### src/rtl/lcplc_tagger_pkg.sv
// Shared types and default sizes for the LCPLC cube tagger.
package lcplc_tagger_pkg;

    typedef enum logic [1:0] {
        IDLE  = 2'd0,
        RUN   = 2'd1,
        DRAIN = 2'd2
    } state_e;

    localparam int DEF_DATA_WIDTH  = 16;
    localparam int DEF_DIM_WIDTH   = 8;
    localparam int DEF_BAND_WIDTH  = 10;
    localparam int DEF_SLICE_WIDTH = 12;

endpackage

### src/rtl/wrap_counter.sv
// Counter that advances on enable and wraps to zero after reaching limit.
module wrap_counter #(
    parameter int WIDTH = 8
) (
    input  logic             clk,
    input  logic             rst,
    input  logic             enable,
    input  logic [WIDTH-1:0] limit,
    output logic [WIDTH-1:0] count,
    output logic             at_limit
);

    logic [WIDTH-1:0] count_q;
    logic [WIDTH-1:0] count_d;

    assign at_limit = (count_q == limit);
    assign count    = count_q;

    always_comb begin
        count_d = count_q;
        if (enable) begin
            count_d = at_limit ? '0 : count_q + 1'b1;
        end
    end

    always_ff @(posedge clk or negedge rst) begin
        if (!rst) begin
            count_q <= '0;
        end else begin
            count_q <= count_d;
        end
    end

endmodule

### src/rtl/axis_cube_tagger.sv
// Tags a raw AXIS sample stream with row/slice/band/image last flags,
// through a one-deep output register slice.
module axis_cube_tagger
    import lcplc_tagger_pkg::*;
#(
    parameter int DATA_WIDTH  = DEF_DATA_WIDTH,
    parameter int DIM_WIDTH   = DEF_DIM_WIDTH,
    parameter int BAND_WIDTH  = DEF_BAND_WIDTH,
    parameter int SLICE_WIDTH = DEF_SLICE_WIDTH
) (
    input  logic                   clk,
    input  logic                   rst,
    input  logic                   cfg_valid,
    output logic                   cfg_ready,
    input  logic [DIM_WIDTH-1:0]   cfg_width,
    input  logic [DIM_WIDTH-1:0]   cfg_height,
    input  logic [BAND_WIDTH-1:0]  cfg_bands,
    input  logic [SLICE_WIDTH-1:0] cfg_slices,
    input  logic                   in_valid,
    output logic                   in_ready,
    input  logic [DATA_WIDTH-1:0]  in_data,
    input  logic                   in_last,
    output logic                   x_valid,
    input  logic                   x_ready,
    output logic [DATA_WIDTH-1:0]  x_data,
    output logic                   x_last_r,
    output logic                   x_last_s,
    output logic                   x_last_b,
    output logic                   x_last_i,
    output logic                   busy,
    output logic                   err_last
);

    state_e                 state_q, state_d;
    logic [DIM_WIDTH-1:0]   width_q, width_d;
    logic [DIM_WIDTH-1:0]   height_q, height_d;
    logic [BAND_WIDTH-1:0]  bands_q, bands_d;
    logic [SLICE_WIDTH-1:0] slices_q, slices_d;
    logic                   xv_q, xv_d;
    logic [DATA_WIDTH-1:0]  xd_q, xd_d;
    logic [3:0]             xf_q, xf_d;
    logic                   err_q, err_d;

    logic [DIM_WIDTH-1:0]   col, row;
    logic [BAND_WIDTH-1:0]  band;
    logic [SLICE_WIDTH-1:0] slc;
    logic                   col_at, row_at, band_at, slc_at;
    logic                   en_col, en_row, en_band, en_slc;
    logic                   accept, last_r, last_s, last_b, last_i;

    assign cfg_ready = (state_q == IDLE);
    assign in_ready  = (state_q == RUN) && (!xv_q || x_ready);
    assign accept    = in_valid && in_ready;
    assign busy      = (state_q != IDLE);

    assign last_r = (col == width_q);
    assign last_s = last_r && (row == height_q);
    assign last_b = last_s && (band == bands_q);
    assign last_i = last_b && (slc == slices_q);

    // Carry chain: each counter only steps when every faster one wraps.
    assign en_col  = accept;
    assign en_row  = en_col && col_at;
    assign en_band = en_row && row_at;
    assign en_slc  = en_band && band_at;

    wrap_counter #(.WIDTH(DIM_WIDTH)) u_col (
        .clk(clk), .rst(rst), .enable(en_col), .limit(width_q),
        .count(col), .at_limit(col_at)
    );
    wrap_counter #(.WIDTH(DIM_WIDTH)) u_row (
        .clk(clk), .rst(rst), .enable(en_row), .limit(height_q),
        .count(row), .at_limit(row_at)
    );
    wrap_counter #(.WIDTH(BAND_WIDTH)) u_band (
        .clk(clk), .rst(rst), .enable(en_band), .limit(bands_q),
        .count(band), .at_limit(band_at)
    );
    wrap_counter #(.WIDTH(SLICE_WIDTH)) u_slc (
        .clk(clk), .rst(rst), .enable(en_slc), .limit(slices_q),
        .count(slc), .at_limit(slc_at)
    );

    always_comb begin
        state_d  = state_q;
        width_d  = width_q;
        height_d = height_q;
        bands_d  = bands_q;
        slices_d = slices_q;
        err_d    = err_q;
        unique case (state_q)
            IDLE: begin
                if (cfg_valid) begin
                    width_d  = cfg_width;
                    height_d = cfg_height;
                    bands_d  = cfg_bands;
                    slices_d = cfg_slices;
                    err_d    = 1'b0;
                    state_d  = RUN;
                end
            end
            RUN: begin
                // The slice counter wrapping is exactly the last image beat.
                if (en_slc && slc_at) begin
                    state_d = DRAIN;
                end
            end
            DRAIN: begin
                if (xv_q && x_ready) begin
                    state_d = IDLE;
                end
            end
            default: state_d = IDLE;
        endcase
        if (accept && (in_last != last_i)) begin
            err_d = 1'b1;
        end
    end

    always_comb begin
        xv_d = xv_q;
        xd_d = xd_q;
        xf_d = xf_q;
        if (accept) begin
            xv_d = 1'b1;
            xd_d = in_data;
            xf_d = {last_i, last_b, last_s, last_r};
        end else if (x_ready) begin
            xv_d = 1'b0;
        end
    end

    always_ff @(posedge clk or negedge rst) begin
        if (!rst) begin
            state_q <= IDLE;
        end else begin
            state_q <= state_d;
        end
    end

    always_ff @(posedge clk or negedge rst) begin
        if (!rst) begin
            width_q  <= '0;
            height_q <= '0;
            bands_q  <= '0;
            slices_q <= '0;
            xv_q     <= 1'b0;
            xd_q     <= '0;
            xf_q     <= '0;
            err_q    <= 1'b0;
        end else begin
            width_q  <= width_d;
            height_q <= height_d;
            bands_q  <= bands_d;
            slices_q <= slices_d;
            xv_q     <= xv_d;
            xd_q     <= xd_d;
            xf_q     <= xf_d;
            err_q    <= err_d;
        end
    end

    assign x_valid  = xv_q;
    assign x_data   = xd_q;
    assign x_last_r = xf_q[0];
    assign x_last_s = xf_q[1];
    assign x_last_b = xf_q[2];
    assign x_last_i = xf_q[3];
    assign err_last = err_q;

endmodule

### config.mk
export PLATFORM = ihp-sg13g2
export DESIGN_NAME = axis_cube_tagger
export DESIGN_NICKNAME = d
export VERILOG_FILES = /design/src/rtl/lcplc_tagger_pkg.sv /design/src/rtl/wrap_counter.sv /design/src/rtl/axis_cube_tagger.sv
export SDC_FILE = /design/constraint.sdc
export NUM_CORES = 1
export LEC_CHECK = 0
export BUFFER_PORTS_ARGS = -buffer_cell sg13g2_buf_2
export CAP_MARGIN = 25
export CORE_UTILIZATION = 40
export DETAILED_ROUTE_END_ITERATION = 16
export GPL_TIMING_DRIVEN = 0
export MAX_ROUTING_LAYER = Metal4
export PLACE_DENSITY = 0.7
export SYNTH_ARGS = -nofsm -noshare
export SYNTH_HDL_FRONTEND = slang
export SYNTH_SLANG_ARGS = --single-unit
### constraint.sdc
create_clock -name clk -period 1.7 [get_ports clk]
set_input_delay 0.255 -clock clk [delete_from_list [all_inputs] [get_ports clk]]
set_output_delay 0.255 -clock clk [all_outputs]
set_load 0.02 [all_outputs]
### After elaboration in Yosys (flattened, before gate mapping)

Index checks and enable logic that the tools add are counted.

* register bits after elaboration: 100
* latch bits: 0
* memory bits (writable): 0
* bits in read-only memories: 0
* output and inout bits: 25
* memories kept: 0

* add/subtract/negate cells: 4
* multiply operators: 0
* div/mod/pow operators: 0
* order comparisons: 0
* equality and inequality tests: 10
* shifts and indexed selects: 0
* muxes and demuxes: 13
* bitwise logic cells: 0
* reductions and logical operators: 21

Operators with widths (number)
* $add A8 B1 Y8 const B: 2
* $eq A8 B8 Y1: 2
* $mux W8: 2
* $add A12 B1 Y12 const B: 1
* $eq A12 B12 Y1: 1
* $mux W12: 1
* $logic_and A1 B1 Y1: 11
* $add A10 B1 Y10 const B: 1
* $eq A10 B10 Y1: 1
* $mux W10: 1
* $reduce_bool A2 Y1: 4
* $mux W2: 3
* $pmux W2 S3: 1
* $mux W1: 5
* $ne A2 B2 Y1 const B: 2
* $reduce_and A2 Y1: 2
* $reduce_and A3 Y1: 1
* $eq A2 B1 Y1 const B: 1
* $eq A2 B2 Y1 const B: 1
* $logic_not A2 Y1: 1
* $ne A2 B1 Y1 const B: 1
* $logic_not A1 Y1: 1
* $logic_or A1 B1 Y1: 1
* $ne A1 B1 Y1: 1

### Logic depth before layout (Yosys ltp)

Gate-level depths: netlist of run 1.

* depth after elaboration: 10
* mapped depth: 10
* depth with buffers taken out: 6

### By module

From an unflattened synthesis of run 1, not the netlist that was laid out.

* cells, all modules: 473
* area, all modules: 9395.0 µm²

Modules (own cells, without submodules)
* axis_cube_tagger: times used 1, cells each 207, area each 5074.9 µm², sequential area each 3037.3 µm²
* wrap_counter at u_col ...: times used 2, cells each 55, area each 896.3 µm², sequential area each 391.9 µm²
* wrap_counter at u_slc: times used 1, cells each 90, area each 1442.4 µm², sequential area each 587.9 µm²
* wrap_counter at u_band: times used 1, cells each 66, area each 1085.0 µm², sequential area each 489.9 µm²

### Least setup slack after synthesis of run 1

OpenSTA, ideal clock, no wires.

* path kind: reg-to-reg
* from: reg u_row.count_q[1], in the netlist u_row.count[1]
* to: reg u_slc.count_q[10], in the netlist u_slc.count[10]
* setup time: 0.122 ns
* data arrival time: 1.256 ns
* required time: 1.578 ns
* path slack: 0.322 ns
* stages on the path, launching flop included: 11
* period minus slack after synthesis: 1.378 ns
* path through: dfrbpq_1 > buf_2 > xnor2_1 > nand4_1 > or2_1 > buf_2 > or4_1 > buf_2 > buf_2 > o21ai_1 > o21ai_1

* longest elaborated chain between the ends: 3

RTL lines
* from (decl): RTL line wrap_counter.sv:13 `logic [WIDTH-1:0] count_q;`
* from (signal assigned): RTL line wrap_counter.sv:30 `count_q <= count_d;`
* $eq A8 B8 Y1: RTL line wrap_counter.sv:16 `assign at_limit = (count_q == limit);`
* $logic_and A1 B1 Y1: RTL line axis_cube_tagger.sv:64 `assign en_band = en_row && row_at;`
* $logic_and A1 B1 Y1: RTL line axis_cube_tagger.sv:65 `assign en_slc = en_band && band_at;`
* to (signal assigned): RTL line wrap_counter.sv:30
* to (decl): RTL line wrap_counter.sv:13

No other way between the ends.
A chain may end at the register's enable or synchronous reset.

### Final worst setup path of run 1

* from: reg u_row.count_q[0], in the netlist u_row.count[0]
* to: reg u_slc.count_q[10], in the netlist u_slc.count[10]

Same word-level chain as after synthesis.

==> impl_metrics.json, run 1 <==
{
  "status": "finished, violations left",
  "violations": "max-fanout violations",
  "ys_seq_area_frac": 0.5627,
  "dp_hpwl_um": 12450,
  "required_ns": 1.87,
  "port_buffers": 84,
  "cts_buffers": 17,
  "cts_hold_repair.buffers": 0,
  "cts_tree": "done",
  "vias_per_cell": 5.905,
  "initial_utilization": 0.4126,
  "r2r-end": "u_slc.count[10]$_DFFE_PN0P_",
  "grt_pass1_vias": 3737,
  "p_leak_nw": 721.6,
  "hold_ws_ns": 0.1451,
  "grt_remaining_overflow": 0,
  "slowest_delay_ns": 0.20,
  "arrival_ns": 1.76,
  "power_density_nw_per_um2": 508.0,
  "cts_buffer_depth": 2,
  "path_cells": "buf_8 -> xnor2_1 -> nand4_1 -> or2_1 -> buf_4 -> or4_1 -> buf_2 -> buf_2 -> buf_4 -> o21ai_1 -> o21ai_1",
  "syn_nets": 489,
  "drv_cap": 0,
  "r2r-start": "u_row.count[0]$_DFFE_PN0P_",
  "die_x_um": 182.5,
  "yosysTopAreaCell": "dfrbpq_1",
  "cts_root_buffer": "buf_8",
  "cpMaxStageDelayCell": "or4_1",
  "setup_violations": 0,
  "synth.distinct_cells": 30,
  "vias": 3425,
  "fp-row-count": 38,
  "routed_wl_um": 15970,
  "taps": 0,
  "ys.flop_type": "dfrbpq_1",
  "drtPass1Iterations": 4,
  "p_sw_w": 0.0007626,
  "synth.area.top_cells": "dfrbpq_1 56%, mux2_1 12%, xnor2_1 4.5%, xor2_1 4.3%, o21ai_1 4.2%",
  "critPathKind": "register to register",
  "slew_viol_final": 0,
  "cp-end-kind": "register",
  "seqPwrFrac": 0.587,
  "drive_above_1_share": 0.2224,
  "synth-seq-cells": 100,
  "clk_pin_slew_worst_paths_ns": 0.03,
  "max-slew-margin-rel": 0.8714,
  "grt_max_degree": 17,
  "crit_buf_inv": 5,
  "drv_fanout": 1,
  "hp-start": "in_data[10]",
  "yosys_warnings": 1,
  "period_share": 0.9338,
  "hold_path_class": "input pin to register",
  "ios": 85,
  "ir_drop_uv": 4624,
  "antenna_cells": 0,
  "power_frac_clock": 0.398,
  "holdPathStages": 2,
  "track_usage": 0.09294,
  "path_delay_family": "simple AND/OR/NAND/NOR gates",
  "hold_end": "x_data[10]$_DFFE_PN0P_",
  "worstMarginPinSlew_ns": 0.3225,
  "cts.sinks": 100,
  "cp_max_fo": 8,
  "drt_iter0_markers": 221,
  "finalHoldViolations": 0,
  "die_h_um": 182.5,
  "fp.coreArea_um2": 21100,
  "gp_congestion": 0.6388,
  "power.internal_w": 0.004637,
  "period_minus_slack_ns": 1.587,
  "switching_share": 0.1412,
  "ant_nets": 0,
  "finalSetupTns_ns": 0,
  "cts_max_level": 4,
  "avgSynthCellArea_um2": 20.29,
  "final_nets": 630,
  "worstRegToRegCells": 11,
  "grt_antenna_before_repair": 0,
  "syn_to_final_growth_pct": 22.11,
  "grt_pass1_wl_um": 25170,
  "most-common-layout-cells": "100 x dfrbpq_1, 96 x buf_2, 56 x mux2_1",
  "max_freq_mhz": 629.9,
  "startpoint_type": "register",
  "mostFrequentLayoutCell": "dfrbpq_1",
  "drc": 0,
  "insertion_delay_ns": 0.30,
  "wire_per_inst_um": 27.53,
  "fin_skew_ns": 0.005855,
  "r2r_setup_slack_ns": 0.11,
  "syn_area_um2": 8705,
  "fp.dieArea_um2": 33320,
  "synth_top_cell_area_share": 0.5627,
  "power.share.combinational": 0.016,
  "postSynthCellCount": 429
}
worst max path at each step:
| stage | start | end | depth (start not counted) |
|---|---|---|---|
| floorplan | u_row.count[1]$_DFFE_PN0P_ | u_slc.count[10]$_DFFE_PN0P_ | 10 |
| global placement | rst | x_data[0]$_DFFE_PN0P_ | 1 |
| detailed placement | x_ready | u_row.count[2]$_DFFE_PN0P_ | 12 |
| CTS | state_q[0]$_DFFE_PN0P_ | u_row.count[2]$_DFFE_PN0P_ | 11 |
| global route | u_band.count[2]$_DFFE_PN0P_ | u_slc.count[10]$_DFFE_PN0P_ | 8 |
| finish | u_row.count[0]$_DFFE_PN0P_ | u_slc.count[10]$_DFFE_PN0P_ | 11 |
kinds of logic after synthesis:
logic type,share of synthesized area
and+or+nand+nor,0.1426
buffers and inverters,0.03272
DFF,0.5627
xor gates and xnor gates,0.08837
AOI/OAI and AO/OA,0.05690
muxes,0.1167
timing repair:
item,4_1_cts,5_1_grt
gates resized for setup,6,12
endpoints found under the setup margin,25,34
setup buffers,4,3
pin swaps,2,3
state kept, by name, indices dropped and copies added (netlist names):
| signal | cells |
|---|---|
| width_q | 8 |
| u_band.count | 10 |
| x_valid | 1 |
| u_col.count | 8 |
| u_slc.count | 12 |
| u_row.count | 8 |
| slices_q | 12 |
| x_data | 16 |
| state_q | 2 |
| err_last | 1 |
| bands_q | 10 |
| xf_q | 4 |
| height_q | 8 |
cell type report:
class / instances / area, um2
fill: 1174 / 10470
clock buffer: 17 / 749.3
clock inverter: 12 / 65.32
buffer: 27 / 244.9
timing repair buffer: 123 / 1087
sequential: 100 / 4899
inverter: 7 / 38.10
multi-input combinational: 294 / 3547
worst register-to-register path, stage delays in order (launching register included):
cell and delay [ns]:
dfrbpq_1 0.19, buf_8 0.09, xnor2_1 0.09, nand4_1 0.19, or2_1 0.15, buf_4 0.10
or4_1 0.20, buf_2 0.10, buf_2 0.09, buf_4 0.10, o21ai_1 0.10, o21ai_1 0.07
metal layers:
metal | GRT usage | share of wire | up-vias | routed length [um]
Metal5 | - | 0 | - | 0
Metal1 | - | - | 1846 | -
Metal3 | 0.1069 | 0.46 | 45 | 7311
Metal4 | 0 | 0.013 | 0 | 203
Metal2 | 0.1677 | 0.53 | 1534 | 8452
power groups by stage:
| stage | sequential [W] | clock [W] | combinational [W] |
|---|---|---|---|
| 6_report | 0.00317 | 0.00215 | 0.0000850 |
| 3_3_place_gp | 0.00320 | 0 | 0.0000740 |
| 4_1_cts | 0.00317 | 0.00217 | 0.0000870 |
| 5_1_grt | 0.00317 | 0.00227 | 0.0000942 |
| 2_1_floorplan | 0.00320 | 0 | 0.000000804 |
| 3_5_place_dp | 0.00320 | 0 | 0.0000869 |
stage by stage:
stage          utilization  worst slack (ns)  total power [W]  cells  instance area, um2
2_1_floorplan            -            0.3219         0.003201    429                8705
3_3_place_gp        0.4487          -0.03303         0.003277    513                9468
3_5_place_dp        0.4598           -0.2595         0.003284    545                9700
4_1_cts             0.5009         0.0009470         0.005427    578               10570
5_1_grt             0.5039         -0.005809         0.005532    580               10630
6_report            0.5039            0.1125         0.005401    580               10630
cell usage after synthesis (2+ instances only):
| cell type | count |
|---|---|
| nor4_1 | 4 |
| and3_1 | 6 |
| or2_1 | 3 |
| and4_1 | 3 |
| buf_1 | 18 |
| nor2_1 | 30 |
| xor2_1 | 26 |
| nand3b_1 | 7 |
| a21o_1 | 4 |
| nand2_1 | 25 |
| nand3_1 | 16 |
| xnor2_1 | 27 |
| buf_2 | 7 |
| mux2_1 | 56 |
| o21ai_1 | 40 |
| nor4_2 | 2 |
| nand2b_1 | 8 |
| nand4_1 | 12 |
| and2_1 | 7 |
| buf_4 | 2 |
| nor3_1 | 2 |
| inv_1 | 7 |
| nor2b_1 | 2 |
| a21oi_1 | 9 |
| or4_1 | 2 |
| dfrbpq_1 | 100 |
Note: power is estimated with default switching activity, not from simulation.
==> run 2, diff against run 1 <==
ABC_AREA = 1   (was unset)
==> run 2 against run 1 <==
  * Sequential power rose by 14%
  * Highest routed layer unchanged
  * Critical endpoint is now u_slc.count[6]$_DFFE_PN0P_
  * Largest power group unchanged
  * Sequential share of layout area rose by 0.11 points
  * Largest cell class unchanged
  * The run still ends with max-fanout violations unresolved
  * Flip-flop and latch count unchanged
==> impl_metrics.json, run 2 <==
{
  "arrival_ns": 1.73,
  "cp_max_fo": 8,
  "worstMarginPinSlew_ns": 0.3394,
  "ir_drop_uv": 6032,
  "vias": 3542,
  "vias_per_cell": 5.722,
  "yosys.area_share.simple": 0.1781,
  "switching_share": 0.1880,
  "rsz0062_at_grt": "false",
  "fp.coreArea_um2": 21240,
  "drv_cap": 0,
  "cts_tree": "done",
  "synth_comb_area_leader": "simple AND/OR/NAND/NOR gates",
  "fp-row-count": 38,
  "initial_utilization": 0.4140,
  "drc": 0,
  "die_x_um": 183.2,
  "drive_above_1_share": 0.2181,
  "period_share": 0.9276,
  "gp_congestion": 0.5805,
  "slew_viol_final": 0,
  "synth_compound_area_frac": 0.04271,
  "insertion_delay_ns": 0.30,
  "cts_root_buffer": "buf_8",
  "worstRegToRegCells": 12,
  "port_buffers": 84,
  "hp-start": "x_ready",
  "violations": "max-fanout violations",
  "largest_reg_flops": 16,
  "p_sw_w": 0.001214,
  "r2r-start": "state_q[1]$_DFFE_PN0P_",
  "avgSynthCellArea_um2": 18.55,
  "finalHoldViolations": 0,
  "finalSetupTns_ns": 0,
  "max_freq_mhz": 634.1,
  "metal2_length_um": 8758,
  "hold_end": "x_valid$_DFFE_PN0P_",
  "cp-end-kind": "register",
  "drtPass1Iterations": 4,
  "ant_nets": 0,
  "r2r-end": "u_slc.count[6]$_DFFE_PN0P_",
  "ys.flop_type": "dfrbpq_1",
  "syn_nets": 534,
  "max-slew-margin-rel": 0.8646,
  "synth_common_cells": "100 x dfrbpq_1, 58 x nand2_1, 57 x nor2_1, 52 x mux2_1, 36 x inv_1",
  "cts.sinks": 100,
  "most-common-layout-cells": "100 x dfrbpq_1, 88 x buf_2, 58 x nand2_1",
  "cts_buffer_depth": 2,
  "drt_iter0_markers": 96,
  "path_delay_family": "buffers and inverters",
  "total_power_w": 0.006456,
  "grt_remaining_overflow": 0,
  "synth-xor-area-share": 0.06935,
  "routed_wl_um": 15520,
  "cts_buffers": 17,
  "power_frac_clock": 0.330,
  "crit_buf_inv": 5,
  "ios": 85,
  "synth_most_common_cell": "dfrbpq_1",
  "grt_max_degree": 17,
  "power.share.combinational": 0.110,
  "seqPwrFrac": 0.560,
  "yosys_warnings": 1,
  "fin_util": 0.4994,
  "fin_skew_ns": 0.008390,
  "fp.dieArea_um2": 33580,
  "synth.distinct_cells": 29,
  "postSynthCellCount": 474,
  "critPathKind": "register to register",
  "wire_per_inst_um": 25.07,
  "taps": 0,
  "holdPathStages": 2,
  "antenna_cells": 0,
  "yosysTopAreaCell": "dfrbpq_1",
  "synth.area.top_cells": "dfrbpq_1 56%, mux2_1 11%, xnor2_1 5.8%, nand2_1 4.8%, nor2_1 4.7%",
  "die_h_um": 183.2,
  "power.internal_w": 0.005242,
  "hold_path_class": "input pin to register",
  "p_leak_nw": 727.2,
  "r2r_setup_slack_ns": 0.12,
  "grt_pass1_vias": 3920,
  "syn_to_final_growth_pct": 20.64,
  "grt_antenna_before_repair": 0,
  "startpoint_type": "register",
  "synth_top_cell_area_share": 0.5573,
  "clk_pin_slew_worst_paths_ns": 0.03,
  "path_cells": "nand2b_2 -> a21oi_2 -> nand2_2 -> buf_4 -> buf_2 -> inv_4 -> nand2_2 -> nor3_2 -> buf_8 -> buf_1 -> nand2_1 -> a22oi_1",
  "slowest_delay_ns": 0.18,
  "cp_common_cell": "nand2_2",
  "cpMaxStageDelayCell": "dfrbpq_1",
  "synth.area.mux_share": 0.1073,
  "metal4_length_um": 237,
  "synth-seq-cells": 100,
  "setup_violations": 0,
  "required_ns": 1.85,
  "status": "finished, violations left",
  "cts_hold_repair.buffers": 0,
  "grt_pass1_wl_um": 24740,
  "period_minus_slack_ns": 1.577,
  "dp_hpwl_um": 12310,
  "final_nets": 669,
  "syn_area_um2": 8791,
  "mostFrequentLayoutCell": "dfrbpq_1",
  "cts_max_level": 4,
  "ys_seq_area_frac": 0.5573,
  "drv_fanout": 1,
  "dr_wl_metal3_um": 6521,
  "power_density_nw_per_um2": 608.8,
  "track_usage": 0.08909
}
-- run 2: worst max path at each step --
stage                                 from                     endpoint  slack, ns  cells after the start
floorplan                          x_ready   u_slc.count[3]$_DFFE_PN0P_       0.50                     11
global placement                       rst       x_data[12]$_DFFE_PN0P_      -0.06                      1
detailed placement                 x_ready  u_band.count[4]$_DFFE_PN0P_      -0.11                     15
CTS                 state_q[1]$_DFFE_PN0P_  u_band.count[0]$_DFFE_PN0P_       0.07                     14
global route        state_q[1]$_DFFE_PN0P_  u_slc.count[10]$_DFFE_PN0P_      0.002                     12
finish              state_q[1]$_DFFE_PN0P_   u_slc.count[6]$_DFFE_PN0P_       0.12                     12
-- run 2: worst register-to-register path, delay by kind of cell (launching register included) --
kind / cells / stage delay (ns)
DFF: 1 / 0.18
buffers and inverters: 5 / 0.57
AOI/OAI and AO/OA: 2 / 0.18
and+or+nand+nor: 5 / 0.53
-- run 2: timing repair --
action,4_1_cts,5_1_grt
gates resized for setup,2,1
endpoints found under the hold margin,0,0
setup buffers,0,2
pin swaps,0,1
endpoints found under the setup margin,4,9
-- run 2: cell type report --
type,instances,area [um2]
Sequential cell,100,4899
Clock inverter,12,65.32
Fill cell,1210,10630
Buffer,14,157.9
Clock buffer,17,749.3
Multi-Input combinational cell,319,3495
Inverter,41,239.5
Timing Repair Buffer,116,999.7
-- run 2: kinds of logic after synthesis --
kind of cell | Yosys count
mux | 52
compound gates | 38
xor+xnor | 42
buf+inv | 55
flops | 100
simple gates | 187
-- run 2: stage by stage --
step	area (um2)	instances	setup WS [ns]	hold WS [ns]
floorplan	8791	474	0.4971	0.2800
global placement	9553	558	-0.05719	0.2872
detailed placement	9771	588	-0.1114	0.2924
CTS	10590	617	0.07065	0.1013
global route	10610	619	0.001901	0.1184
finish	10610	619	0.1231	0.1249
-- run 2: metal layers --
layer | track usage | vias to the layer above | part of all wire
Metal2 | 0.1640 | 1581 | 0.56
Metal4 | 0 | 0 | 0.015
Metal3 | 0.1000 | 51 | 0.42
Metal1 | - | 1910 | -
Metal5 | - | - | 0
-- run 2: power groups by stage --
stage               sequential [W]  combinational, W  clock (W)
CTS                        0.00361          0.000718    0.00217
finish                     0.00361          0.000712    0.00213
global route               0.00364          0.000801    0.00226
floorplan                  0.00364          0.000456          0
global placement           0.00364          0.000679          0
detailed placement         0.00364          0.000709          0
==> run 3, diff against run 2 <==
CTS_BUF_LIST = sg13g2_buf_4 sg13g2_buf_8   (was unset)
==> run 3 against run 2 <==
  * Die area unchanged
  * Flip-flop and latch count unchanged
  * Critical path type unchanged
  * Sequential power about the same
  * Non-clock buffer count unchanged
  * The run still ends with max-fanout violations unresolved
  * Maximum frequency rose by 0.58%
  * Critical path depth fell by 1
  * First-iteration DRC count rose by 6.3%
==> impl_metrics.json, run 3 (synthesis results as in run 2) <==
{
  "dpl-instance-area_um2": 9771,
  "power_density_nw_per_um2": 551.4,
  "metal2_length_um": 8783,
  "ios": 85,
  "rsz0062_at_grt": "false",
  "fillers": 1242,
  "max-slew-margin-rel": 0.8669,
  "period_minus_slack_ns": 1.568,
  "taps": 0,
  "cts_max_level": 4,
  "grt_antenna_before_repair": 0,
  "r2r-end": "u_row.count[5]$_DFFE_PN0P_",
  "ir_drop_uv": 4218,
  "fp.dieArea_um2": 33580,
  "drc": 0,
  "max_freq_mhz": 637.8,
  "vias": 3492,
  "clk_pin_slew_worst_paths_ns": 0.03,
  "path_depth": 11,
  "status": "finished, violations left",
  "cts.sinks": 100,
  "crit_path_end": "u_row.count[5]$_DFFE_PN0P_",
  "wire_per_inst_um": 24.86,
  "fp-row-count": 38,
  "r2r_setup_slack_ns": 0.13,
  "cts_root_buffer": "buf_8",
  "drtPass1Iterations": 4,
  "slew_viol_final": 0,
  "port_buffers": 84,
  "final_nets": 669,
  "stdcell_area_um2": 10260,
  "placed_cells": 588,
  "p_leak_nw": 736.7,
  "worstRegToRegCells": 11,
  "insertion_delay_ns": 0.23,
  "drv_cap": 0,
  "die_h_um": 183.2,
  "layoutNonFillerInstCount": 619,
  "path_delay_family": "buffers and inverters",
  "antenna_cells": 0,
  "hp-start": "x_ready",
  "drv_fanout": 1,
  "vias_per_cell": 5.641,
  "r2r-start": "state_q[1]$_DFFE_PN0P_",
  "grt_max_degree": 17,
  "violations": "max-fanout violations",
  "finalHoldViolations": 0,
  "cpMaxStageDelayCell": "buf_1",
  "slowest_delay_ns": 0.20,
  "gp_congestion": 0.5805,
  "path_cells": "nand2b_2 -> a21oi_2 -> nand2_2 -> buf_4 -> buf_2 -> nor2_2 -> buf_8 -> buf_2 -> buf_1 -> buf_1 -> a221oi_1",
  "initial_utilization": 0.4140,
  "setup_violations": 0,
  "required_ns": 1.79,
  "syn_to_final_growth_pct": 16.70,
  "dp_hpwl_um": 12310,
  "drt_iter0_markers": 102,
  "cp-end-kind": "register",
  "metal4_length_um": 103,
  "seq_area_um2": 4899,
  "cts_tree": "done",
  "dr_wl_metal3_um": 6499,
  "startpoint_type": "register",
  "routed_wl_um": 15390,
  "largest_reg_flops": 16,
  "ant_nets": 0,
  "fp.coreArea_um2": 21240,
  "die_x_um": 183.2,
  "worstMarginPinSlew_ns": 0.3336,
  "grt_pass1_wl_um": 24600,
  "grt_pass1_vias": 3895,
  "multi_input_comb_area_um2": 3495,
  "cts_buffer_depth": 2,
  "cp_max_fo": 8,
  "most-common-layout-cells": "100 x dfrbpq_1, 89 x buf_2, 58 x nand2_1",
  "arrival_ns": 1.66,
  "hold_path_class": "input pin to register",
  "period_share": 0.9223,
  "grt_remaining_overflow": 0,
  "critPathKind": "register to register",
  "drive_above_1_share": 0.2197,
  "track_usage": 0.08852,
  "cts_buffers": 17,
  "fin_skew_ns": 0.003576,
  "fin_util": 0.4831,
  "mostFrequentLayoutCell": "dfrbpq_1",
  "startpoint": "state_q[1]$_DFFE_PN0P_",
  "crit_buf_inv": 6
}
-- run 3: cell types whose count changed in the layout (fill, tap and decap cells not counted) --
cell	change
buf_8	+16
buf_16	-16
buf_2	+1
buf_1	-1
-- run 3: worst min path at each step --
stage / end / slack, ns / cells past startpoint
6_report: x_valid$_DFFE_PN0P_ / 0.18 / 2
5_1_grt: x_valid$_DFFE_PN0P_ / 0.18 / 2
4_1_cts: x_valid$_DFFE_PN0P_ / 0.17 / 2
3_5_place_dp: err_last$_DFFE_PN0P_ / 0.29 / 2
3_3_place_gp: err_last$_DFFE_PN0P_ / 0.29 / 2
2_1_floorplan: slices_q[3]$_DFFE_PN0P_ / 0.28 / 2
-- run 3: routing by layer --
layer	vias to the layer above	part of all wire	GRT usage
Metal1	1910	-	-
Metal2	1559	0.57	0.1648
Metal3	23	0.42	0.09794
Metal4	0	0.0067	0
Metal5	-	0	-
-- run 3: what timing repair did --
action,in CTS,in global routing
endpoints found under the hold margin,0,0
setup buffers,0,2
setup endpoints to repair,5,21
resized for setup,1,3
pin swaps,0,1
hold buffers,0,0
-- run 3: per-stage QoR --
step / setup TNS, ns / power (W) / hold slack [ns] / setup WS [ns]
after floorplan: 0 / 0.004101 / 0.2800 / 0.4971
after CTS: 0 / 0.005688 / 0.1696 / 0.001070
after global placement: -2.291 / 0.004316 / 0.2872 / -0.05719
final: 0 / 0.005656 / 0.1802 / 0.1321
after global routing: 0 / 0.005889 / 0.1776 / 0.001453
after detailed placement: -0.7262 / 0.004352 / 0.2924 / -0.1114
-- run 3: final cells by class --
class                           count  share of cell area
Clock buffer                       17             0.03909
Clock inverter                     12            0.006367
Multi-Input combinational cell    319              0.3406
Inverter                           41             0.02335
Sequential cell                   100              0.4775
Timing Repair Buffer              116             0.09763
Buffer                             14             0.01539
-- run 3: where the power goes --
group          total (W)  internal [W]  switching, W
Sequential       0.00361       0.00347      0.000143
Clock            0.00134      0.000750      0.000584
Combinational   0.000711      0.000343      0.000368
Total            0.00566       0.00456       0.00110
